File: src/rtl/meter_pkg.sv
// Shared definitions for the period meter.
//   meter_state_t : measurement state
//     IDLE - no reference rising edge has been seen yet
//     MEAS - a reference rising edge has been seen; the next rise closes a period
package meter_pkg;

  typedef enum logic {
    IDLE = 1'b0,
    MEAS = 1'b1
  } meter_state_t;

endpackage

File: src/rtl/sync_edge.sv
// Three-flop synchronizer with rising/falling edge detection for a slow
// asynchronous input. Reusable for buttons, switches and tick inputs.
// Ports:
//   refclk : clock
//   reset  : synchronous, active-high reset
//   d      : asynchronous input
//   rise   : one-cycle strobe, synchronized input went 0 -> 1
//   fall   : one-cycle strobe, synchronized input went 1 -> 0
module sync_edge (
  input  logic refclk,
  input  logic reset,
  input  logic d,
  output logic rise,
  output logic fall
);

  // sync_reg[0] is the metastability catcher; edges are detected between
  // stages 1 and 2 so that only settled values feed the detector.
  logic [2:0] sync_reg;

  always_ff @(posedge refclk) begin
    if (reset) begin
      sync_reg <= 3'b000;
    end else begin
      sync_reg <= {sync_reg[1:0], d};
    end
  end

  assign rise = sync_reg[1] & ~sync_reg[2];
  assign fall = ~sync_reg[1] & sync_reg[2];

endmodule

File: src/rtl/period_meter.sv
// Measures period and high time of a slow asynchronous square wave in
// refclk cycles, and flags a timeout when the input stops toggling.
// Parameters:
//   W       : counter/result width
//   TIMEOUT : cycles without a rise before timeout (2 <= TIMEOUT < 2^W)
// Ports:
//   refclk    : clock
//   reset     : synchronous, active-high reset
//   sig_in    : asynchronous input under measurement
//   period    : cycles between the last two rising edges
//   high_time : cycles sig_in was high within that period
//   valid     : one-cycle pulse when period/high_time update
//   locked    : a full period has been measured since reset/timeout
//   timeout   : sticky, no rise within TIMEOUT cycles
module period_meter
  import meter_pkg::*;
#(
  parameter int              W       = 32,
  parameter longint unsigned TIMEOUT = 100000000
) (
  input  logic         refclk,
  input  logic         reset,
  input  logic         sig_in,
  output logic [W-1:0] period,
  output logic [W-1:0] high_time,
  output logic         valid,
  output logic         locked,
  output logic         timeout
);

  localparam logic [W-1:0] CNT_LAST = W'(TIMEOUT - 1);

  logic rise;
  logic fall;

  sync_edge u_sync_edge (
    .refclk (refclk),
    .reset  (reset),
    .d      (sig_in),
    .rise   (rise),
    .fall   (fall)
  );

  meter_state_t state_reg;
  meter_state_t state_next;

  logic [W-1:0] cnt_reg;
  logic [W-1:0] cnt_next;
  logic [W-1:0] cnt_plus1;
  logic [W-1:0] hpend_reg;
  logic         seen_fall_reg;
  logic [W-1:0] period_reg;
  logic [W-1:0] high_time_reg;
  logic         valid_reg;
  logic         locked_reg;
  logic         timeout_reg;

  logic cnt_at_last;
  logic arm_hit;      // reference rise while idle
  logic meas_hit;     // rise closing a measured period
  logic fall_hit;     // fall inside a measurement
  logic timeout_hit;  // counter expired without a rise (rise has priority)

  assign cnt_at_last = (cnt_reg == CNT_LAST);
  assign cnt_plus1   = cnt_reg + W'(1);

  // ---------------- state register ----------------
  always_ff @(posedge refclk) begin
    if (reset) begin
      state_reg <= IDLE;
    end else begin
      state_reg <= state_next;
    end
  end

  // ---------------- next-state logic ----------------
  always_comb begin
    state_next = state_reg;
    if (rise) begin
      state_next = MEAS;
    end else if (cnt_at_last) begin
      state_next = IDLE;
    end
  end

  // ---------------- output/strobe decode ----------------
  always_comb begin
    arm_hit     = 1'b0;
    meas_hit    = 1'b0;
    fall_hit    = 1'b0;
    timeout_hit = 1'b0;
    if (rise) begin
      if (state_reg == MEAS) begin
        meas_hit = 1'b1;
      end else begin
        arm_hit = 1'b1;
      end
    end else begin
      if (fall && (state_reg == MEAS)) begin
        fall_hit = 1'b1;
      end
      timeout_hit = cnt_at_last;
    end
  end

  // The counter saturates at CNT_LAST once expired; the timeout condition
  // then simply re-asserts each cycle, which is harmless because the flags
  // it sets are already set.
  always_comb begin
    cnt_next = cnt_plus1;
    if (rise) begin
      cnt_next = '0;
    end else if (cnt_at_last) begin
      cnt_next = cnt_reg;
    end
  end

  // ---------------- datapath ----------------
  always_ff @(posedge refclk) begin
    if (reset) begin
      cnt_reg       <= '0;
      hpend_reg     <= '0;
      seen_fall_reg <= 1'b0;
      period_reg    <= '0;
      high_time_reg <= '0;
      valid_reg     <= 1'b0;
      locked_reg    <= 1'b0;
      timeout_reg   <= 1'b0;
    end else begin
      cnt_reg   <= cnt_next;
      valid_reg <= meas_hit;

      if (arm_hit) begin
        hpend_reg     <= '0;
        seen_fall_reg <= 1'b0;
      end else if (meas_hit) begin
        seen_fall_reg <= 1'b0;
      end else if (fall_hit) begin
        hpend_reg     <= cnt_plus1;
        seen_fall_reg <= 1'b1;
      end

      if (meas_hit) begin
        period_reg    <= cnt_plus1;
        // No fall seen means the input stayed high for the whole period.
        high_time_reg <= seen_fall_reg ? hpend_reg : cnt_plus1;
        locked_reg    <= 1'b1;
        timeout_reg   <= 1'b0;
      end else if (timeout_hit) begin
        locked_reg  <= 1'b0;
        timeout_reg <= 1'b1;
      end
    end
  end

  assign period    = period_reg;
  assign high_time = high_time_reg;
  assign valid     = valid_reg;
  assign locked    = locked_reg;
  assign timeout   = timeout_reg;

endmodule
File: config.mk
export PLATFORM = asap7
export DESIGN_NAME = period_meter
export DESIGN_NICKNAME = d
export VERILOG_FILES = /design/src/rtl/meter_pkg.sv /design/src/rtl/sync_edge.sv /design/src/rtl/period_meter.sv
export SDC_FILE = /design/constraint.sdc
export NUM_CORES = 1
export LEC_CHECK = 0
export BUFFER_PORTS_ARGS = -buffer_cell BUFx2_ASAP7_75t_R
export CAP_MARGIN = 20
export CORE_MARGIN = 0.5
export CORE_UTILIZATION = 50
export CORNER = BC
export CTS_CLUSTER_DIAMETER = 15
export CTS_CLUSTER_SIZE = 14
export DETAILED_ROUTE_END_ITERATION = 10
export PLACE_DENSITY = 0.76
export RECOVER_POWER = 25
export SLEW_MARGIN = 10
export SYNTH_ARGS = -nofsm -noshare
export SYNTH_HDL_FRONTEND = slang
export SYNTH_HIERARCHICAL = 1
export SYNTH_MINIMUM_KEEP_SIZE = 0
export SYNTH_SLANG_ARGS = --single-unit
File: constraint.sdc
# times in ps, capacitances in fF
create_clock -name refclk -period 220 [get_ports refclk]
set_input_delay 33 -clock refclk [delete_from_list [all_inputs] [get_ports refclk]]
set_output_delay 33 -clock refclk [all_outputs]
set_load 2 [all_outputs]
# After elaboration in Yosys (flattened, before gate mapping)
# Cells that the tools add are included.
[word_totals]
ff_bits = 136
in_bits = 3
output_inout_bits = 67
[op_classes]
n_addsub = 1
n_eq_ne = 1
n_mux = 12
bitwise_logic = 5
n_reduce_logical = 8
[ops]
columns = ["cell", "count"]
rows = [
  ["$add A32 B1 Y32 const B", 1],
  ["$eq A32 B27 Y1 const B", 1],
  ["$mux W32", 1],
  ["$mux W1", 11],
  ["$reduce_or A2 Y1", 3],
  ["$reduce_bool A2 Y1", 2],
  ["$not A1 Y1", 3],
  ["$reduce_or A3 Y1", 1],
  ["$and A1 B1 Y1", 2],
  ["$reduce_and A2 Y1", 1],
  ["$logic_and A1 B1 Y1", 1],
]

# Logic depth before layout (Yosys ltp)
# Gate-level depths: netlist of the first run.
[logic_depth]
depth_word = 6
depth_mapped = 9
ltp_nobuf = 8

# Cells and area by module
# The synthesis of the first run kept the hierarchy.
[modules_own_cells]
columns = ["mod", "instances", "cells_each", "area_per_inst_um2", "seq_area_each_um2"]
rows = [
  ["period_meter", 1, 599, 81.488, 38.783],
  ["sync_edge", 1, 10, 1.545, 0.875],
]

# Worst setup path before layout of the first run
# No wires, ideal clock.
[synth_path]
path_type = "reg-to-reg"
from = "reg cnt_reg[0]"
to = "reg period_reg[30], in the netlist period[30]"
arrival_time_ps = 220.2
required_time_ps = 204.7
setup_slack_ps = -15.5
path_stages_with_launch = 8
n_path_buf = 2
cell_sequence = "DFFHQNx1 > BUFx6f > OR5x1 > BUFx6f > OR4x1 > OR3x1 > XOR2x2 > AO22x1"
[synth_via]
elab_chain_len = 1
[synth_rtl]
columns = ["item", "line_no", "source"]
rows = [
  ["from (decl)", "period_meter.sv:47", "logic [W-1:0] cnt_reg;"],
  ["from (signal assigned)", "period_meter.sv:130", "cnt_reg <= cnt_next;"],
  ["$add A32 B1 Y32", "period_meter.sv:65", "assign cnt_plus1 = cnt_reg + W'(1);"],
  ["to (signal assigned)", "period_meter.sv:144", "period_reg <= cnt_plus1;"],
  ["to (decl)", "period_meter.sv:52", "logic [W-1:0] period_reg;"],
]
# No other way between the ends.
# A chain may end at the register's enable or synchronous reset.

# Worst setup path in the final report of the first run
[layout_path]
from = "reg cnt_reg[4]"
to = "reg period_reg[30], in the netlist period[30]"
# Same word-level chain as after synthesis.

==> impl_metrics.yaml, run 1 <==
sta:
  rsz0062_at_grt: "true"
  max_freq_mhz: 4530
  fin_crit_ps: 221
  finClkSkew_ps: 5.71
  hold_ws_ps: 3.97
  period_share_pct: 100
  finalHoldViolCount: 0
  slew_viol_final: 0
  finalSetupViolCount: 1
  finalWorstSetupSlack_ps: -0.796
  worst_pin_slew_ps: 95.7
  max_slew_margin_pct: 70.1
synthesis:
  syn-num-nets: 612
  synth_comb_area_leader: "compound AO/OA/AOI/OAI gates"
  synth-xor-area-share_pct: 2.70
  synth_compound_area_share_pct: 22.2
  yosys_warnings: 33
  syn-cell-area_sq_um: 83.0
  syn-mean-instance-area_sq_um: 0.136
  synthArstFlopShare_pct: 0
  synthDistinctLibCells: 36
  synth_ff_type: "DFFHQNx1"
  synth-simple-area-share_pct: 18.3
  synthAdderAreaFrac_pct: 0
  ys_seq_area_share_pct: 47.8
  ys_seq_elements: 136
  synth_cells: 609
pwr:
  sw_frac_of_total_pct: 19.3
  comb_power_share_pct: 2.4
  p_per_area_mw_per_mm2: 22300
  p_sw_w: 0.000426
  p_seq_share_pct: 42.6
  clkPwrFrac_pct: 55.0
  cellLeakagePower_nw: 69.0
  internal_power_w: 0.00178
  irDropWorstVdd_mv: 9.31
clocking:
  cts_buffers: 17
  cts_tree: "built"
  clk_pin_slew_ps: 11
  root_buffer: "BUFx4"
  clock_path_buffers: 2
  clk-insertion-delay-late_ps: 63
  h-tree-depth: 4
  cts_sinks: 136
layout:
  diodes: 0
  drive_above_1_share_pct: 36.7
  fin_area_sq_um: 99.3
  final_cell_mix: "DFFHQNx1 (136), INVx1 (101), BUFx2 (75)"
  layout_commonest_cell: "DFFHQNx1"
  nNetsFinal: 714
  syn2layout_area_growth_pct: 19.6
outcome:
  violations: "negative setup slack"
  status: "complete, but fails checks"
worst_setup_path:
  r2r-end: "period[30]"
  endpoint: "period[30]"
  path_class: "reg -> reg"
  r2r_start: "cnt_reg[4]"
  cp-start-kind: "flip-flop"
  cp_data_required_time_ps: 272
  crit_arrival_ps: 273
  cp_max_fo: 4
  critPathCaptureType: "flip-flop"
  r2r.worst_path.cells: 6
  rrSetupSlack_ps: -0.8
  crit_start: "cnt_reg[4]"
die:
  die_x_um: 13.9
  start_util_pct: 51.1
  die_area_sq_um: 193
  placeableCoreArea_sq_um: 162
  chipHeight_um: 13.9
  core.rowCount: 47
  boundaryPins: 70
routing:
  finalWirelength_mm: 1.63
  drtAntennaViolNets: 0
  drtIter0Drc: 163
  drt-pass1-iter-count: 4
  wl_per_cell_um: 1.99
  avgViaCountPerCell: 7.19
  route.vias.total: 5879
  remaining_drc_errors: 0
grt:
  grt_overflow: 0
  grt_pass1_wl_mm: 2.59
  grt_usage_pct: 10.5
  grt_max_degree: 31
  grt_pass1_vias: 5463
worst_hold_path:
  hp-class: "in -> reg"
placed_design:
  dpl_cell_area_sq_um: 92.1
  port_buffers: 69
  gp_congestion: 0.581
  dp.final_hpwl_mm: 1.20
run:
  maxCapViolCount: 0
## cells by family after synthesis
logic type                after synthesis
DFF                                   136
AOI/OAI and AO/OA                     157
xor gates and xnor gates               14
buffers and inverters                 141
and+or+nand+nor                       161
## area by class of cell
class	count	area, sq um
Timing Repair Buffer	122	9.84
Sequential cell	136	39.7
Fill cell	810	63.1
Inverter	102	4.48
Multi-Input combinational cell	332	36.0
Clock buffer	28	6.31
Clock inverter	4	0.350
Tap cell	94	2.74
## per-stage QoR
step / TNS, ps / worst slack (ps) / power, W / instances / utilization [%]
6_report: -0.796 / -0.796 / 0.00221 / 818 / 61.2
3_3_place_gp: -0.250 / -0.208 / 0.00102 / 781 / 56.7
4_1_cts: -0.762 / -0.713 / 0.00222 / 816 / 61.0
3_5_place_dp: -18.6 / -3.38 / 0.00102 / 781 / 56.7
2_1_floorplan: -93.5 / -12.6 / 0.00101 / 609 / -
5_1_grt: -20.1 / -3.59 / 0.00225 / 818 / 61.2
## synthesized netlist by cell type, types with 3 or more instances
master / number / area, sq um
OAI22x1: 9 / 1.31
OA211x2: 22 / 2.57
AO22x1: 21 / 2.76
OR3x1: 19 / 1.66
AOI21x1: 3 / 0.350
AND4x1: 7 / 0.714
BUFx6f: 3 / 0.437
OR2x2: 14 / 1.22
OR5x1: 3 / 0.350
AND3x1: 15 / 1.31
NOR3x1: 5 / 0.802
DFFHQNx1: 136 / 39.7
OAI21x1: 12 / 1.40
OR3x2: 3 / 0.306
OR4x1: 18 / 1.84
BUFx2: 36 / 2.62
AND2x2: 24 / 2.10
INVx1: 100 / 4.37
AO21x1: 27 / 2.36
XOR2x2: 9 / 1.44
XNOR2x2: 5 / 0.802
NAND2x1: 28 / 2.45
NOR2x1: 19 / 1.66
AO32x1: 38 / 4.43
OA21x2: 18 / 1.84
## worst min path at each step
| stage | from | end | slack, ps | cells past startpoint |
|---|---|---|---|---|
| final | sig_in | u_sync_edge/sync_reg[0] | 4 | 4 |
| after global routing | sig_in | u_sync_edge/sync_reg[0] | 2 | 4 |
| after floorplan | reset | u_sync_edge/sync_reg[1] | 28 | 1 |
| after global placement | u_sync_edge/sync_reg[0] | u_sync_edge/sync_reg[1] | 33 | 1 |
| after detailed placement | u_sync_edge/sync_reg[0] | u_sync_edge/sync_reg[1] | 34 | 1 |
| after CTS | reset | u_sync_edge/sync_reg[1] | 2 | 3 |
## critical path, stage by stage (launching register included)
cell	delay, ps
DFFHQNx1	37
OR5x1	43
BUFx6f	18
OR4x1	34
OR3x2	31
XOR2x2	28
AO22x1	17
## layer usage
layer | vias up | share of wire, % | global-route usage, % | routed length [um]
M1 | 2306 | - | - | -
M4 | 56 | 10 | 3.60 | 165
M7 | - | 0 | 0 | 0
M3 | 382 | 52 | 21.8 | 841
M2 | 3135 | 36 | 22.9 | 587
M5 | 0 | 2.2 | 3.06 | 36
M6 | 0 | 0 | 0 | 0
## power by group through the flow
stage	combinational, W	clock, W	sequential [W]
final	0.0000534	0.00122	0.000942
after global routing	0.0000553	0.00125	0.000942
after CTS	0.0000525	0.00122	0.000942
after detailed placement	0.0000512	0	0.000971
after global placement	0.0000506	0	0.000971
after floorplan	0.0000434	0	0.000971
## repair_timing
action | CTS | global route
setup buffers | 0 | 1
hold endpoints to repair | 5 | 1
pin swaps | 2 | 9
endpoints found under the setup margin | 9 | 21
gates resized for setup | 4 | 3
hold buffers | 3 | 1
Note: power is estimated with default switching activity, not from simulation.
==> run 2: changes to the inputs <==
PLACE_DENSITY = unset   (was 0.76)
PLACE_DENSITY_LB_ADDON = 0.2   (was unset)
==> run 2 against run 1 <==
The run still ends with negative setup slack unresolved. Critical path depth did not move. Clock power is 16% lower. Cell count is 0.37% higher. Die area stayed put. Sequential power about the same. Wire length decreased by 1.2%. Power shrank 8.9%. First-iteration DRC count up 7.4%. Largest power group unchanged. Highest routed layer unchanged.
==> impl_metrics.yaml, run 2 (synthesis results as in run 1) <==
worst_setup_path:
  r2r-end: "cnt_reg[30]"
  r2r_start: "cnt_reg[1]"
  critPathCaptureType: "flip-flop"
  path_class: "reg -> reg"
  cp_max_fo: 4
  cp-start-kind: "flip-flop"
  rrSetupSlack_ps: -2
  crit_path_max_incr_delay_ps: 41
  path_cells: "OR5x1 > BUFx3 > OR4x1 > OR3x2 > XOR2x2 > AND2x2"
  crit_arrival_ps: 273
  cp_data_required_time_ps: 271
  r2r.worst_path.cells: 6
  slowest_stage: "OR5x1"
  crit_start: "cnt_reg[1]"
  endpoint: "cnt_reg[30]"
placed_design:
  dpl.cell_count: 780
  pre_cts_slack_ps: -6.45
  gp_congestion: 0.592
  port_buffers: 69
  dp.final_hpwl_mm: 1.16
routing:
  wl_per_cell_um: 1.96
  drt-pass1-iter-count: 4
  drtAntennaViolNets: 0
  remaining_drc_errors: 0
  avgViaCountPerCell: 7.15
  finalWirelength_mm: 1.61
  m3WireLength_um: 819
  wl_m2_um: 610
  route.vias.total: 5872
  drtIter0Drc: 175
  wl_m4_um: 139
die:
  die_x_um: 13.9
  start_util_pct: 51.1
  chipHeight_um: 13.9
  core.rowCount: 47
  die_area_sq_um: 193
  boundaryPins: 70
  placeableCoreArea_sq_um: 162
grt:
  m4_usage_pct: 2.86
  grt_pass1_vias: 5440
  grt_usage_pct: 10.6
  grt_overflow: 0
  grt_max_degree: 35
  grt_util_m2_pct: 23.9
  grt_use_m3_pct: 21.5
  top_usage_layer: "M2"
  grt_pass1_wl_mm: 2.59
layout:
  nNetsFinal: 717
  diodes: 0
  final_cell_mix: "DFFHQNx1 (135), INVx1 (100), BUFx2 (79)"
  layout_commonest_cell: "DFFHQNx1"
  final_cells: 821
  syn2layout_area_growth_pct: 18.7
  drive_above_1_share_pct: 37.6
  postLayoutCoreUtil_pct: 60.7
clocking:
  cts_sinks: 136
  cts_buffers: 17
  root_buffer: "BUFx4"
  h-tree-depth: 4
  clock_path_buffers: 2
  clk-insertion-delay-late_ps: 68
  cts_tree: "built"
  clk_pin_slew_ps: 14
sta:
  worst_pin_slew_ps: 96.1
  hold_ws_ps: 7.44
  rsz0062_at_grt: "true"
  finalWorstSetupSlack_ps: -1.96
  fin_crit_ps: 222
  slew_viol_final: 0
  max_slew_margin_pct: 70.0
  max_freq_mhz: 4510
  finalHoldViolCount: 0
  finalSetupViolCount: 6
  finClkSkew_ps: 10.9
  period_share_pct: 101
run:
  maxCapViolCount: 0
pwr:
  cellLeakagePower_nw: 68.2
  irDropWorstVdd_mv: 7.42
  finalPower_w: 0.00201
  p_per_area_mw_per_mm2: 20400
worst_hold_path:
  hp-class: "in -> reg"
outcome:
  status: "complete, but fails checks"
  violations: "negative setup slack"
## run 2: changes by cell type in the layout (fill, tap and decap cells not counted), moves of 2 or more
cell    delta
INVx5      -2
BUFx4f     +2
BUFx24     -3
INVx3      +2
BUFx2      +4
## run 2: layout make-up
type / instances / area, sq um
repair buffers: 125 / 10.1
inverters: 102 / 4.49
flip-flops and latches: 136 / 39.7
clock buffers: 28 / 5.15
well taps: 94 / 2.74
clock inverters: 4 / 0.292
multi-input cells: 332 / 36.1
fillers: 851 / 63.8
## run 2: metrics by stage
| step | setup TNS (ps) | area (sq um) |
|---|---|---|
| after floorplan | -93.5 | 83.1 |
| after global placement | -46.6 | 92.1 |
| after detailed placement | -87.6 | 92.1 |
| after CTS | 0 | 98.0 |
| after global routing | -37.8 | 98.6 |
| final | -5.09 | 98.6 |
## run 2: worst min path at each step
stage	end	depth (start not counted)	startpoint
after detailed placement	u_sync_edge/sync_reg[1]	1	u_sync_edge/sync_reg[0]
after global placement	u_sync_edge/sync_reg[1]	1	u_sync_edge/sync_reg[0]
final	u_sync_edge/sync_reg[1]	4	reset
after floorplan	u_sync_edge/sync_reg[1]	1	reset
after global routing	u_sync_edge/sync_reg[1]	4	reset
after CTS	u_sync_edge/sync_reg[1]	4	reset
## run 2: repair_timing
item / 4_1_cts / 5_1_grt
setup buffers: 0 / 3
resized for setup: 4 / 6
endpoints found under the hold margin: 5 / 0
hold buffers: 6 / 0
pin swaps: 3 / 11
setup endpoints to repair: 21 / 32
## run 2: routing by layer
metal	vias up	part of all wire [%]
M7	-	0
M4	59	8.6
M5	0	2.5
M3	317	51
M1	2311	-
M2	3185	38
M6	0	0
## run 2: worst max-delay path: cells and delay by family (launching register included)
family                    cells  cell delay [ps]
xor gates and xnor gates      1               30
buffers and inverters         1               19
DFF                           1               37
and+or+nand+nor               4              121
## run 2: where the power goes
part            total, W  switching, W  internal (W)
clock            0.00102      0.000371      0.000647
combinational  0.0000542     0.0000338     0.0000204
sequential      0.000942    0.00000280      0.000939
total            0.00201      0.000408       0.00161
==> run 3: changes to the inputs <==
CORE_MARGIN = unset   (was 0.5)
==> run 3 against run 2 <==
The run now ends clean. Flip-flop and latch count unchanged. Cell area fell by 0.99%. First-iteration DRC count decreased by 18%. Utilization decreased by 0.85 points. Clock-buffer cell count unchanged. Critical endpoint is now hpend_reg[17].
==> impl_metrics.yaml, run 3 (synthesis results as in run 1) <==
routing:
  drtAntennaViolNets: 0
  drt-pass1-iter-count: 4
  wl_m4_um: 148
  wl_per_cell_um: 2.05
  m3WireLength_um: 850
  avgViaCountPerCell: 7.21
  remaining_drc_errors: 0
  route.vias.total: 5893
  drtIter0Drc: 144
  wl_m2_um: 633
  finalWirelength_mm: 1.68
worst_setup_path:
  crit_path_max_incr_delay_ps: 38
  critPathCaptureType: "flip-flop"
  path_class: "reg -> reg"
  critPathTopFamily: "simple AND/OR/NAND/NOR gates"
  crit_arrival_ps: 268
  slowest_stage: "DFFHQNx1"
  cp_data_required_time_ps: 271
  cp_max_fo: 5
  path_cells: "OR5x1 > BUFx3 > OR3x2 > OR3x1 > XOR2x2 > AO22x1"
  path_buf_inv: 1
  cp-start-kind: "flip-flop"
placed_design:
  dpl.cell_count: 785
  gp_congestion: 0.616
  port_buffers: 69
  dp.final_hpwl_mm: 1.23
  pre_cts_slack_ps: -3.52
sta:
  worst_pin_slew_ps: 92.4
  finalHoldViolCount: 0
  finalSetupTns_ps: 0
  finalSetupViolCount: 0
  fin_crit_ps: 217
  finClkSkew_ps: 6.07
  period_share_pct: 98.8
  finalWorstSetupSlack_ps: 2.58
  rsz0062_at_grt: "false"
  max_slew_margin_pct: 71.1
  slew_viol_final: 0
  max_freq_mhz: 4600
pwr:
  finalPower_w: 0.00193
  comb_power_share_pct: 2.7
  p_per_area_mw_per_mm2: 19700
  clkPwrFrac_pct: 48.3
  cellLeakagePower_nw: 67.1
  p_seq_share_pct: 49.0
  internal_power_w: 0.00154
  sw_frac_of_total_pct: 19.8
  p_sw_w: 0.000382
  irDropWorstVdd_mv: 5.88
layout:
  nNetsFinal: 716
  syn2layout_area_growth_pct: 17.5
  final_cells: 817
  layout_commonest_cell: "DFFHQNx1"
  final_cell_mix: "DFFHQNx1 (136), INVx1 (101), BUFx2 (77)"
  drive_above_1_share_pct: 36.7
  postLayoutCoreUtil_pct: 59.8
  fillers: 836
  diodes: 0
grt:
  grt_pass1_vias: 5468
  grt_usage_pct: 9.33
  grt_pass1_wl_mm: 2.67
  grt_max_degree: 30
  grt_overflow: 0
clocking:
  clock_path_buffers: 2
  root_buffer: "BUFx4"
  clk_pin_slew_ps: 11
  cts_buffers: 17
  cts_tree: "built"
  cts_sinks: 136
  h-tree-depth: 4
  clk-insertion-delay-late_ps: 63
die:
  boundaryPins: 70
  die_x_um: 14.9
  placeableCoreArea_sq_um: 163
  core.rowCount: 47
  start_util_pct: 50.9
  die_area_sq_um: 222
  chipHeight_um: 14.9
run:
  maxCapViolCount: 0
worst_hold_path:
  hp-class: "in -> reg"
outcome:
  status: "finished, final reports clean"
run 3: timing repair:
action                                  in CTS  in global routing
gates resized for setup                      0                  5
endpoints found under the setup margin       0                 28
setup buffers                                0                  0
endpoints found under the hold margin        5                  0
hold buffers                                 3                  0
run 3: path summary, 6_finish.rpt:
kind / startpoint / to / slack, ps / cells after the start
worst max-delay path: cnt_reg[2] / hpend_reg[17] / 3 / 6
worst min-delay path: reset / u_sync_edge/sync_reg[1] / 3 / 3
worst max register to register: cnt_reg[2] / hpend_reg[17] / 3 / 6
worst min register to register: u_sync_edge/sync_reg[0] / u_sync_edge/sync_reg[1] / 34 / 1
run 3: metal layers:
metal	vias to the layer above	GRT usage [%]	part of all wire, %
M1	2307	-	-
M2	3211	20.9	38
M3	310	18.9	51
M4	65	2.96	8.8
M5	0	2.68	2.7
M6	0	0	0
M7	-	0	0
run 3: cell type report:
type	count	area, sq um	share of cell area, %
Clock buffer	28	4.78	4.90
Inverter	102	4.48	4.59
Tap cell	94	2.74	2.81
Sequential cell	136	39.7	40.6
Clock inverter	1	0.0729	0.0747
Timing Repair Buffer	124	9.91	10.2
Multi-Input combinational cell	332	36.0	36.8
run 3: power groups by stage:
| stage | combinational [W] | clock [W] | sequential (W) |
|---|---|---|---|
| finish | 0.0000528 | 0.000930 | 0.000943 |
| global placement | 0.0000511 | 0 | 0.000971 |
| floorplan | 0.0000434 | 0 | 0.000971 |
| global route | 0.0000556 | 0.000969 | 0.000942 |
| detailed placement | 0.0000515 | 0 | 0.000971 |
| CTS | 0.0000527 | 0.000940 | 0.000943 |
run 3: stage by stage:
step	area, sq um	hold WS [ps]
global placement	92.4	33.6
detailed placement	92.4	33.5
finish	97.6	2.82
CTS	97.5	0.830
floorplan	83.1	28.2
global route	97.6	0.332
run 3: tightest hold or removal path, delay by kind of cell:
kind | cells | cell delay (ps)
simple gates | 1 | 9
buf+inv | 2 | 31
